$ cat src/rtl/mem_arb_pkg.sv
// Shared types and constants for the instruction/data memory arbiter.
package mem_arb_pkg;

  localparam int unsigned ADDR_W = 32;
  localparam int unsigned DATA_W = 32;
  localparam int unsigned BE_W   = 4;

  localparam int unsigned         TIMEOUT_DEF   = 16;
  localparam logic [DATA_W-1:0]   ERR_RDATA_DEF = 32'hdead_beef;

  typedef logic [1:0] state_t;
  localparam state_t S_IDLE  = 2'd0;
  localparam state_t S_ISSUE = 2'd1;
  localparam state_t S_WAIT  = 2'd2;
  localparam state_t S_RESP  = 2'd3;

  typedef enum logic {
    OWN_INSTR = 1'b0,
    OWN_DATA  = 1'b1
  } owner_e;

  // Memory command captured at grant time and replayed onto the memory bus.
  typedef struct packed {
    logic              we;
    logic [BE_W-1:0]   be;
    logic [ADDR_W-1:0] addr;
    logic [DATA_W-1:0] wdata;
  } mem_cmd_t;

  function automatic owner_e other_port(owner_e o);
    return (o == OWN_INSTR) ? OWN_DATA : OWN_INSTR;
  endfunction

endpackage

$ cat src/rtl/mem_arbiter_if.sv
// Requester and memory buses of the arbiter; slave is the arbiter's view,
// master is the surrounding system (fetch unit, LSU and memory).
interface mem_arbiter_if;
  import mem_arb_pkg::*;

  logic              instr_req_i;
  logic [ADDR_W-1:0] instr_addr_i;
  logic [DATA_W-1:0] instr_rdata_o;
  logic              instr_ready_o;
  logic              instr_err_o;

  logic              data_req_i;
  logic              data_we_i;
  logic [BE_W-1:0]   data_be_i;
  logic [ADDR_W-1:0] data_addr_i;
  logic [DATA_W-1:0] data_wdata_i;
  logic [DATA_W-1:0] data_rdata_o;
  logic              data_ready_o;
  logic              data_err_o;

  logic              mem_req_o;
  logic              mem_we_o;
  logic [BE_W-1:0]   mem_be_o;
  logic [ADDR_W-1:0] mem_addr_o;
  logic [DATA_W-1:0] mem_wdata_o;
  logic [DATA_W-1:0] mem_rdata_i;
  logic              mem_ready_i;

  modport slave (
    input  instr_req_i, instr_addr_i,
    output instr_rdata_o, instr_ready_o, instr_err_o,
    input  data_req_i, data_we_i, data_be_i, data_addr_i, data_wdata_i,
    output data_rdata_o, data_ready_o, data_err_o,
    output mem_req_o, mem_we_o, mem_be_o, mem_addr_o, mem_wdata_o,
    input  mem_rdata_i, mem_ready_i
  );

  modport master (
    output instr_req_i, instr_addr_i,
    input  instr_rdata_o, instr_ready_o, instr_err_o,
    output data_req_i, data_we_i, data_be_i, data_addr_i, data_wdata_i,
    input  data_rdata_o, data_ready_o, data_err_o,
    input  mem_req_o, mem_we_o, mem_be_o, mem_addr_o, mem_wdata_o,
    output mem_rdata_i, mem_ready_i
  );

endinterface

$ cat src/rtl/rr_arb2.sv
// Two-way round-robin grant; on contention the port that did not win last time wins.
module rr_arb2
  import mem_arb_pkg::*;
(
  input  logic       clk_i,
  input  logic       rst_i,
  input  logic [1:0] req_i,     // [0] instr, [1] data
  input  logic       update_i,
  output owner_e     grant_c,
  output logic       valid_c
);

  owner_e last_q;

  // Reset to DATA so the first contended grant goes to the fetch port.
  always_ff @(posedge clk_i) begin
    if (rst_i) begin
      last_q <= OWN_DATA;
    end else if (update_i) begin
      last_q <= grant_c;
    end
  end

  always_comb begin
    valid_c = |req_i;
    grant_c = OWN_INSTR;
    if (req_i[0] && req_i[1]) begin
      grant_c = other_port(last_q);
    end else if (req_i[1]) begin
      grant_c = OWN_DATA;
    end
  end

endmodule

$ cat src/rtl/mem_arbiter.sv
// Shares one external memory between the fetch unit and the LSU, one
// transaction at a time, with a watchdog that aborts unacknowledged accesses.
module mem_arbiter
  import mem_arb_pkg::*;
#(
  parameter int unsigned       TIMEOUT_CYCLES = TIMEOUT_DEF,
  parameter logic [DATA_W-1:0] ERR_RDATA      = ERR_RDATA_DEF
) (
  input logic          clk_i,
  input logic          rst_i,
  mem_arbiter_if.slave bus
);

  localparam int unsigned WDOG_W = $clog2(TIMEOUT_CYCLES) + 1;

  state_t            state_q, state_d;
  owner_e            owner_q, owner_d;
  mem_cmd_t          cmd_q, cmd_d;
  logic              mem_req_q, mem_req_d;
  logic [WDOG_W-1:0] wdog_q, wdog_d;

  logic              instr_ready_q, instr_ready_d;
  logic              instr_err_q, instr_err_d;
  logic [DATA_W-1:0] instr_rdata_q, instr_rdata_d;
  logic              data_ready_q, data_ready_d;
  logic              data_err_q, data_err_d;
  logic [DATA_W-1:0] data_rdata_q, data_rdata_d;

  owner_e            arb_grant_c;
  logic              arb_valid_c;
  logic              arb_update_c;
  logic              rsp_fire_c;
  logic              rsp_err_c;
  logic [DATA_W-1:0] rsp_rdata_c;

  rr_arb2 u_rr_arb2 (
    .clk_i    (clk_i),
    .rst_i    (rst_i),
    .req_i    ({bus.data_req_i, bus.instr_req_i}),
    .update_i (arb_update_c),
    .grant_c  (arb_grant_c),
    .valid_c  (arb_valid_c)
  );

  always_ff @(posedge clk_i) begin
    if (rst_i) begin
      state_q       <= S_IDLE;
      owner_q       <= OWN_INSTR;
      cmd_q         <= '0;
      mem_req_q     <= 1'b0;
      wdog_q        <= '0;
      instr_ready_q <= 1'b0;
      instr_err_q   <= 1'b0;
      instr_rdata_q <= '0;
      data_ready_q  <= 1'b0;
      data_err_q    <= 1'b0;
      data_rdata_q  <= '0;
    end else begin
      state_q       <= state_d;
      owner_q       <= owner_d;
      cmd_q         <= cmd_d;
      mem_req_q     <= mem_req_d;
      wdog_q        <= wdog_d;
      instr_ready_q <= instr_ready_d;
      instr_err_q   <= instr_err_d;
      instr_rdata_q <= instr_rdata_d;
      data_ready_q  <= data_ready_d;
      data_err_q    <= data_err_d;
      data_rdata_q  <= data_rdata_d;
    end
  end

  // Next-state and next-output logic; outputs are registered so they line up with state_q.
  always_comb begin
    state_d      = state_q;
    owner_d      = owner_q;
    cmd_d        = cmd_q;
    mem_req_d    = 1'b0;
    wdog_d       = wdog_q;
    arb_update_c = 1'b0;
    rsp_fire_c   = 1'b0;
    rsp_err_c    = 1'b0;
    rsp_rdata_c  = '0;

    case (state_q)
      S_IDLE: begin
        if (arb_valid_c) begin
          arb_update_c = 1'b1;
          owner_d      = arb_grant_c;
          mem_req_d    = 1'b1;
          state_d      = S_ISSUE;
          if (arb_grant_c == OWN_INSTR) begin
            cmd_d = '{we: 1'b0, be: {BE_W{1'b1}}, addr: bus.instr_addr_i, wdata: '0};
          end else begin
            cmd_d = '{we: bus.data_we_i, be: bus.data_be_i,
                      addr: bus.data_addr_i, wdata: bus.data_wdata_i};
          end
        end
      end
      S_ISSUE: begin
        wdog_d  = '0;
        state_d = S_WAIT;
      end
      S_WAIT: begin
        if (bus.mem_ready_i) begin
          rsp_fire_c  = 1'b1;
          rsp_rdata_c = bus.mem_rdata_i;
          state_d     = S_RESP;
        end else if (wdog_q == WDOG_W'(TIMEOUT_CYCLES - 1)) begin
          rsp_fire_c  = 1'b1;
          rsp_err_c   = 1'b1;
          rsp_rdata_c = ERR_RDATA;
          state_d     = S_RESP;
        end else begin
          wdog_d = wdog_q + WDOG_W'(1);
        end
      end
      S_RESP: begin
        state_d = S_IDLE;
      end
      default: begin
        state_d = S_IDLE;
      end
    endcase

    // Route the response only to the owner; the other port stays quiet.
    instr_ready_d = rsp_fire_c && (owner_q == OWN_INSTR);
    instr_err_d   = instr_ready_d && rsp_err_c;
    instr_rdata_d = instr_ready_d ? rsp_rdata_c : '0;
    data_ready_d  = rsp_fire_c && (owner_q == OWN_DATA);
    data_err_d    = data_ready_d && rsp_err_c;
    data_rdata_d  = data_ready_d ? rsp_rdata_c : '0;
  end

  assign bus.mem_req_o     = mem_req_q;
  assign bus.mem_we_o      = cmd_q.we;
  assign bus.mem_be_o      = cmd_q.be;
  assign bus.mem_addr_o    = cmd_q.addr;
  assign bus.mem_wdata_o   = cmd_q.wdata;
  assign bus.instr_ready_o = instr_ready_q;
  assign bus.instr_err_o   = instr_err_q;
  assign bus.instr_rdata_o = instr_rdata_q;
  assign bus.data_ready_o  = data_ready_q;
  assign bus.data_err_o    = data_err_q;
  assign bus.data_rdata_o  = data_rdata_q;

endmodule

$ cat src/flat_wrapper.sv
// flat-port wrapper written by rule: the top's interface ports become plain ports
module mem_arbiter_flat import mem_arb_pkg::*;
#(
  parameter int unsigned       TIMEOUT_CYCLES = TIMEOUT_DEF,
  parameter logic [DATA_W-1:0] ERR_RDATA      = ERR_RDATA_DEF
)
  (clk_i, rst_i, bus_instr_req_i, bus_instr_addr_i, bus_instr_rdata_o, bus_instr_ready_o, bus_instr_err_o, bus_data_req_i, bus_data_we_i, bus_data_be_i, bus_data_addr_i, bus_data_wdata_i, bus_data_rdata_o, bus_data_ready_o, bus_data_err_o, bus_mem_req_o, bus_mem_we_o, bus_mem_be_o, bus_mem_addr_o, bus_mem_wdata_o, bus_mem_rdata_i, bus_mem_ready_i);
  mem_arbiter_if bus_i ();
  input logic clk_i;
  input logic rst_i;
  input wire logic [$bits(bus_i.instr_req_i)-1:0] bus_instr_req_i;
  input wire logic [$bits(bus_i.instr_addr_i)-1:0] bus_instr_addr_i;
  output wire logic [$bits(bus_i.instr_rdata_o)-1:0] bus_instr_rdata_o;
  output wire logic [$bits(bus_i.instr_ready_o)-1:0] bus_instr_ready_o;
  output wire logic [$bits(bus_i.instr_err_o)-1:0] bus_instr_err_o;
  input wire logic [$bits(bus_i.data_req_i)-1:0] bus_data_req_i;
  input wire logic [$bits(bus_i.data_we_i)-1:0] bus_data_we_i;
  input wire logic [$bits(bus_i.data_be_i)-1:0] bus_data_be_i;
  input wire logic [$bits(bus_i.data_addr_i)-1:0] bus_data_addr_i;
  input wire logic [$bits(bus_i.data_wdata_i)-1:0] bus_data_wdata_i;
  output wire logic [$bits(bus_i.data_rdata_o)-1:0] bus_data_rdata_o;
  output wire logic [$bits(bus_i.data_ready_o)-1:0] bus_data_ready_o;
  output wire logic [$bits(bus_i.data_err_o)-1:0] bus_data_err_o;
  output wire logic [$bits(bus_i.mem_req_o)-1:0] bus_mem_req_o;
  output wire logic [$bits(bus_i.mem_we_o)-1:0] bus_mem_we_o;
  output wire logic [$bits(bus_i.mem_be_o)-1:0] bus_mem_be_o;
  output wire logic [$bits(bus_i.mem_addr_o)-1:0] bus_mem_addr_o;
  output wire logic [$bits(bus_i.mem_wdata_o)-1:0] bus_mem_wdata_o;
  input wire logic [$bits(bus_i.mem_rdata_i)-1:0] bus_mem_rdata_i;
  input wire logic [$bits(bus_i.mem_ready_i)-1:0] bus_mem_ready_i;
  assign bus_i.instr_req_i = bus_instr_req_i;
  assign bus_i.instr_addr_i = bus_instr_addr_i;
  assign bus_instr_rdata_o = bus_i.instr_rdata_o;
  assign bus_instr_ready_o = bus_i.instr_ready_o;
  assign bus_instr_err_o = bus_i.instr_err_o;
  assign bus_i.data_req_i = bus_data_req_i;
  assign bus_i.data_we_i = bus_data_we_i;
  assign bus_i.data_be_i = bus_data_be_i;
  assign bus_i.data_addr_i = bus_data_addr_i;
  assign bus_i.data_wdata_i = bus_data_wdata_i;
  assign bus_data_rdata_o = bus_i.data_rdata_o;
  assign bus_data_ready_o = bus_i.data_ready_o;
  assign bus_data_err_o = bus_i.data_err_o;
  assign bus_mem_req_o = bus_i.mem_req_o;
  assign bus_mem_we_o = bus_i.mem_we_o;
  assign bus_mem_be_o = bus_i.mem_be_o;
  assign bus_mem_addr_o = bus_i.mem_addr_o;
  assign bus_mem_wdata_o = bus_i.mem_wdata_o;
  assign bus_i.mem_rdata_i = bus_mem_rdata_i;
  assign bus_i.mem_ready_i = bus_mem_ready_i;
  mem_arbiter #(.TIMEOUT_CYCLES(TIMEOUT_CYCLES), .ERR_RDATA(ERR_RDATA)) u_core (.clk_i(clk_i), .rst_i(rst_i), .bus(bus_i));
endmodule
$ cat config.mk
export PLATFORM = asap7
export DESIGN_NAME = mem_arbiter_flat
export DESIGN_NICKNAME = d
export VERILOG_FILES = /design/src/rtl/mem_arb_pkg.sv /design/src/rtl/mem_arbiter_if.sv /design/src/rtl/rr_arb2.sv /design/src/rtl/mem_arbiter.sv /design/src/flat_wrapper.sv
export SDC_FILE = /design/constraint.sdc
export NUM_CORES = 1
export LEC_CHECK = 0
export BUFFER_PORTS_ARGS = -buffer_cell BUFx4_ASAP7_75t_R
export CAP_MARGIN = 20
export CORE_MARGIN = 1
export CORE_UTILIZATION = 50
export CORNER = TC
export DETAILED_ROUTE_END_ITERATION = 12
export PLACE_DENSITY = 0.84
export REMOVE_ABC_BUFFERS = 1
export SKIP_LAST_GASP = 1
export SYNTH_ARGS = -nofsm -noshare
export SYNTH_HDL_FRONTEND = slang
export SYNTH_HIERARCHICAL = 1
export SYNTH_MINIMUM_KEEP_SIZE = 0
export SYNTH_SLANG_ARGS = --single-unit
$ cat constraint.sdc
# times in ps, capacitances in fF
create_clock -name clk_i -period 780 [get_ports clk_i]
set_clock_uncertainty 10 [all_clocks]
set_input_delay 156 -clock clk_i [delete_from_list [all_inputs] [get_ports clk_i]]
set_output_delay 156 -clock clk_i [all_outputs]
set_load 1 [all_outputs]
==> run metrics, run 1 <==
status complete, no violations; Sink Count 147; worst path buffer plus inverter count 3; vias in the first global route 6282; Static Leak 123.2 nW; Seq/Total Area, Yosys 52.60%; Psw 0.1409 mW; initial DRC count 161; fin crit period ~500 ps; CTS tree done; Post-CTS Setup Inserts 0; top cells by area, synth DFFHQNx1 53%, INVx1 8.0%, OA21x2 6.6%; Hold Crit Class reg -> reg; Synth top area share 52.60%; core outline area roughly 160 sq um; Hold Crit Depth 1; largest net degree at the start of global routing 82; Mapped Area just over 80 sq um; Clock Power Share 39.7%; placer's final routability congestion estimate 0.5637; Initial Utilization about half; FF-to-FF Start u_core/state_q[0]; Setup violations, final 0; vias 6220; Crit path arrival time between 500 and 600 ps; die area 218.0 sq um; startpoint types input port; Resized Gates After CTS 0; post-layout util 73.20%; Syn Inst Count 617; # rows 46; Routed Wire Length 1972 microns; first-pass GRT wire length roughly 3000 microns; area grow syn2layout 41.58%; H-tree depth 4; Slew headroom 21.24%; power density cells 4939 mW/mm^2; CP endpoint kind register; FF-to-FF path depth 5; Peak VDD IR approximately 1700 uV; crit share post-route 64.89%; Seq pwr share 43.1%; vias per inst 6.360; cts hold-fix bufs 0; setup_tns 0 ps; DRT Pass-1 Iters 4; reg2reg setup slack ~310 ps; Hold Path End u_core/bus.instr_err_o; most common cell after layout, fill and taps aside BUFx4; CTS Buf Count 17; Crit path max-delay family simple AND/OR/NAND/NOR gates; FF+latch count, synth approximately 150; Ports about 280; hpwl dp 1522 microns; critical path data required time 839 ps; GRT Total Usage ~11%; Layout Cells excl Fill 978; post-synth top area cell DFFHQNx1; max frequency roughly 2000 MHz; Yosys cell types 28; Least-Margin Pin Slew 252.0 ps; Combinational Power Share 17.1%; Final Hold Vio Count 0; Post-DRT Antenna Nets 0; most frequent cells in the layout 276 x BUFx4, 148 x INVx1, 147 x DFFHQNx1; CP Cell Sequence BUFx4 -> OR2x4 -> INVx1 -> OR3x2 -> INVx3 -> AND3x4 -> AO32x2; critical path class in -> reg; Switching Fraction 24.73%; Max Cap Viol 0; share of layout cells above drive strength 1 59.26%; # port buffers roughly 280; Final #Nets 1011; placed cells 946; CP max FO 71; max-slew violations 0; fillers between 700 and 800; grt ovf 0; r2r endpoint u_core/bus.mem_wdata_o[15]; DRC errors left 0; warning count from the yosys run 34; CP max stage cell OR3x2; Mean Syn Cell Area 0.1321 sq um; worst skew pair latency just over 80 ps; HP Start u_core/owner_q; root buffer cell BUFx4; Worst-path clk slew 16 ps; RSZ-0062 raised after global routing no; largest buffer count on any clock path 2; Die X 14.77 microns; CP max stage delay 102 ps; diode count 0; cell internal pwr 0.4288 mW; register area approximately 43 sq um; multi-input logic area approximately 28 sq um; height of the die 14.77 microns; DR WL/cell 2.016 microns
-- power groups by stage --
| stage | sequential [mW] | clock, mW | combinational (mW) |
|---|---|---|---|
| 3_3_place_gp | 0.253 | 0 | 0.0959 |
| 6_report | 0.246 | 0.226 | 0.0977 |
| 4_1_cts | 0.246 | 0.228 | 0.0979 |
| 2_1_floorplan | 0.253 | 0 | 0.0520 |
| 5_1_grt | 0.246 | 0.235 | 0.102 |
| 3_5_place_dp | 0.253 | 0 | 0.0974 |
-- final cells by class --
| type | count | area share [%] |
|---|---|---|
| Clock inverter | 12 | 1.845 |
| Tap cell | 92 | 2.325 |
| Sequential cell | 147 | 37.15 |
| Timing Repair Buffer | 276 | 24.40 |
| Inverter | 152 | 5.826 |
| Clock buffer | 20 | 3.779 |
| Multi-Input combinational cell | 279 | 24.67 |
-- worst max-delay path by stage --
stage                          startpoint                    endpoint  slack [ps]  depth (start not counted)
after detailed placement  bus_instr_req_i   u_core/bus.mem_wdata_o[2]         215                          7
after global routing      bus_instr_req_i  u_core/bus.mem_wdata_o[15]         273                          7
after floorplan           bus_instr_req_i   u_core/bus.mem_wdata_o[0]         299                          6
after CTS                 bus_instr_req_i  u_core/bus.mem_wdata_o[20]         295                          7
after global placement    bus_instr_req_i   u_core/bus.mem_wdata_o[0]         221                          7
final                     bus_instr_req_i  u_core/bus.mem_wdata_o[15]         274                          7
-- per-layer routing --
layer	vias up	global-route usage (%)	wire length, microns
M7	-	0	0
M6	0	0	0
M5	2	4.247	104
M4	123	9.316	377
M3	514	19.61	823
M2	3086	21.60	666
M1	2495	-	-
-- cell usage after synthesis --
master / instances
AND2x2: 52
AND3x1: 8
AND3x4: 2
AND4x1: 3
AO21x1: 34
AO21x2: 1
AO221x1: 2
AO32x1: 6
AO32x2: 29
BUFx2: 25
BUFx3: 6
BUFx4f: 2
BUFx6f: 6
DFFHQNx1: 147
INVx1: 149
INVx2: 2
INVx3: 1
NAND2x1: 1
NOR2x1: 2
NOR3x1: 1
OA211x2: 42
OA21x2: 53
OAI21x1: 2
OR2x2: 32
OR2x4: 1
OR3x1: 6
OR3x2: 1
OR5x1: 1
-- per-stage QoR --
stage / total power, mW / hold WS, ps / instance area [sq um] / worst slack, ps
detailed placement: 0.3507 / 51.14 / 108.9 / 215.1
global route: 0.5828 / 54.36 / 115.4 / 273.5
floorplan: 0.3046 / 49.24 / 78.03 / 299.4
global placement: 0.3491 / 51.69 / 108.9 / 220.7
finish: 0.5699 / 51.20 / 115.4 / 273.8
CTS: 0.5714 / 51.40 / 115.4 / 294.7
-- cells by family (layout without fill, tap and decap cells) --
kind of cell / Yosys count / in the layout / share of synthesized area [%]
buf+inv: 191 / 460 / 12.47
flops: 147 / 147 / 52.60
simple gates: 110 / 110 / 12.33
compound gates: 169 / 169 / 22.60
-- worst register-to-register path: cells and delay by family (launching register included) --
kind                   cells  stage delay (ps)
AO/OA/AOI/OAI              1               54
flip-flops                 1               74
AND/OR/NAND/NOR            2              194
buffers and inverters      2              132
-- registers in the layout, indices dropped and copies added (netlist names) --
name and cells:
u_core/bus.data_rdata_o 32, u_core/bus.mem_addr_o 32, u_core/bus.mem_wdata_o 32, u_core/bus.instr_err_o 1, u_core/wdog_q 5, u_core/bus.instr_ready_o 1
u_core/bus.data_err_o 1, u_core/owner_q 1, u_core/bus.instr_rdata_o 32, u_core/u_rr_arb2/last_q 1, u_core/state_q 2, u_core/bus.data_ready_o 1
u_core/bus.mem_be_o 4, u_core/bus.mem_req_o 1, u_core/bus.mem_we_o 1
Power figures use the tool's default switching activity.
==> run 2: changes to the inputs <==
CORE_UTILIZATION = 44   (was 50)
PLACE_DENSITY = 0.78   (was 0.84)
clock period = 440 ps   (was 780 ps; I/O delays follow)
==> run 2 against run 1 <==
First-iteration DRC count increased by 13%. Worst setup slack lost 160 ps. Sequential share of layout area fell by 0.23 points. Power is 80% higher. Global-route usage is 1.9 points lower. Wire length down 7.2%. Critical endpoint is now u_core/bus.mem_be_o[2].
==> run metrics, run 2 (synthesis results as in run 1) <==
placer's final routability congestion estimate 0.5419; Layout Cells excl Fill between 900 and 1000; Seq pwr share 42.4%; root buffer cell BUFx4; Routed Wire Length 1830 microns; Sink Count 147; Clock Power Share 40.8%; Crit path arrival time just under 400 ps; Max Cap Viol 0; CP endpoint kind register; CTS Buf Count 17; Hold Crit Class in -> reg; RSZ-0062 raised after global routing no; DRC errors left 0; Ports 276; max frequency 3062 MHz; vias 6026; diode count 0; crit share post-route 74.22%; height of the die 15.61 microns; Least-Margin Pin Slew 202.8 ps; critical path class reg -> reg; # rows 50; CP max stage delay 75 ps; DRT Pass-1 Iters 4; Die X 15.61 microns; max-slew violations 0; H-tree depth 4; Resized Gates After CTS 0; Post-DRT Antenna Nets 0; setup_tns 0 ps; CP max stage cell DFFHQNx1; status complete, no violations; die area 243.6 sq um; GRT Total Usage a little under a tenth; Psw between 0.2 and 0.25 mW; grt ovf 0; initial DRC count around 180; most common cell after layout, fill and taps aside BUFx4; CP Cell Sequence INVx2 -> OR3x2 -> BUFx3 -> OR3x1 -> OA211x2; final setup margin ~110 ps; worst path buffer plus inverter count 2; total power roughly 1.0 mW; core outline area 183.0 sq um; CTS tree done; fillers 937; startpoint types register; Initial Utilization 44.53%; wl on M2 691 microns; largest net degree at the start of global routing 71; Post-CTS Setup Inserts 0; worst hold slack 22.13 ps; M3 wire len between 700 and 800 microns; hpwl dp 1371 microns; Switching Fraction roughly a quarter; share of layout cells above drive strength 1 59.48%; CP max FO 70; Slew headroom a little over a third; area grow syn2layout 42.48%; # port buffers 275; M4 wire len between 200 and 300 microns; worst skew pair latency ~83 ps; Final #Nets 1016; fin crit period 326.6 ps; Setup violations, final 0; DP Worst Slack around 90 ps; Worst-path clk slew 17 ps; Peak VDD IR 3185 uV; most frequent cells in the layout 276 x BUFx4, 148 x INVx1, 147 x DFFHQNx1; placed cells 959; Final Hold Vio Count 0; cell internal pwr 0.7849 mW; DR WL/cell about 1.8 microns; Static Leak 124.2 nW; cts hold-fix bufs 0; Combinational Power Share 16.8%; critical path data required time around 500 ps; vias in the first global route 5667; Crit path max-delay family simple AND/OR/NAND/NOR gates; power density cells 8840 mW/mm^2; first-pass GRT wire length ~2800 microns; vias per inst 6.081; largest buffer count on any clock path 2
[run 2: changes by cell type in the layout (fill, tap and decap cells not counted)]
cell / delta
BUFx3: +5
CKINVDCx5p33: -2
BUFx4f: +1
BUFx24: +1
BUFx2: +1
CKINVDCx6p67: +1
INVx6: -3
INVx3: +1
[run 2: final timing paths]
path                  startpoint                          end  slack (ps)  depth (start not counted)
max            u_core/state_q[0]       u_core/bus.mem_be_o[2]         113                          5
min          bus_mem_rdata_i[24]  u_core/bus.data_rdata_o[24]          22                          2
max reg2reg    u_core/state_q[0]       u_core/bus.mem_be_o[2]         113                          5
min reg2reg       u_core/owner_q       u_core/bus.instr_err_o          49                          1
[run 2: cell type report]
cell class / count / area [sq um] / share of cell area (%)
Clock buffer: 23 / 4.986 / 4.295
Clock inverter: 9 / 1.560 / 1.344
Inverter: 152 / 6.721 / 5.789
Multi-Input combinational cell: 279 / 28.46 / 24.51
Sequential cell: 147 / 42.87 / 36.92
Tap cell: 100 / 2.916 / 2.512
Timing Repair Buffer: 281 / 28.59 / 24.63
[run 2: per-stage QoR]
stage          utilization (%)  area [sq um]
2_1_floorplan                -         78.03
3_3_place_gp             59.87         109.6
3_5_place_dp             59.87         109.6
4_1_cts                  63.45         116.1
5_1_grt                  63.45         116.1
6_report                 63.45         116.1
[run 2: worst register-to-register path, stage delays in order, from the launching register on]
cell,delay (ps)
DFFHQNx1,75
INVx2,22
OR3x2,42
BUFx3,43
OR3x1,91
OA211x2,35
[run 2: power by group through the flow]
stage	Combinational (mW)	Sequential, mW	Clock (mW)
after floorplan	0.0921	0.448	0
after global placement	0.173	0.448	0
after detailed placement	0.174	0.449	0
after CTS	0.174	0.436	0.423
after global routing	0.181	0.436	0.436
final	0.172	0.436	0.418
[run 2: per-layer routing]
metal	global-route usage, %	share of wire (%)	up-vias
M7	0	0	-
M5	4.001	6.3	0
M4	6.972	15	135
M6	0	0	0
M1	-	-	2505
M2	19.29	38	2962
M3	15.19	41	424
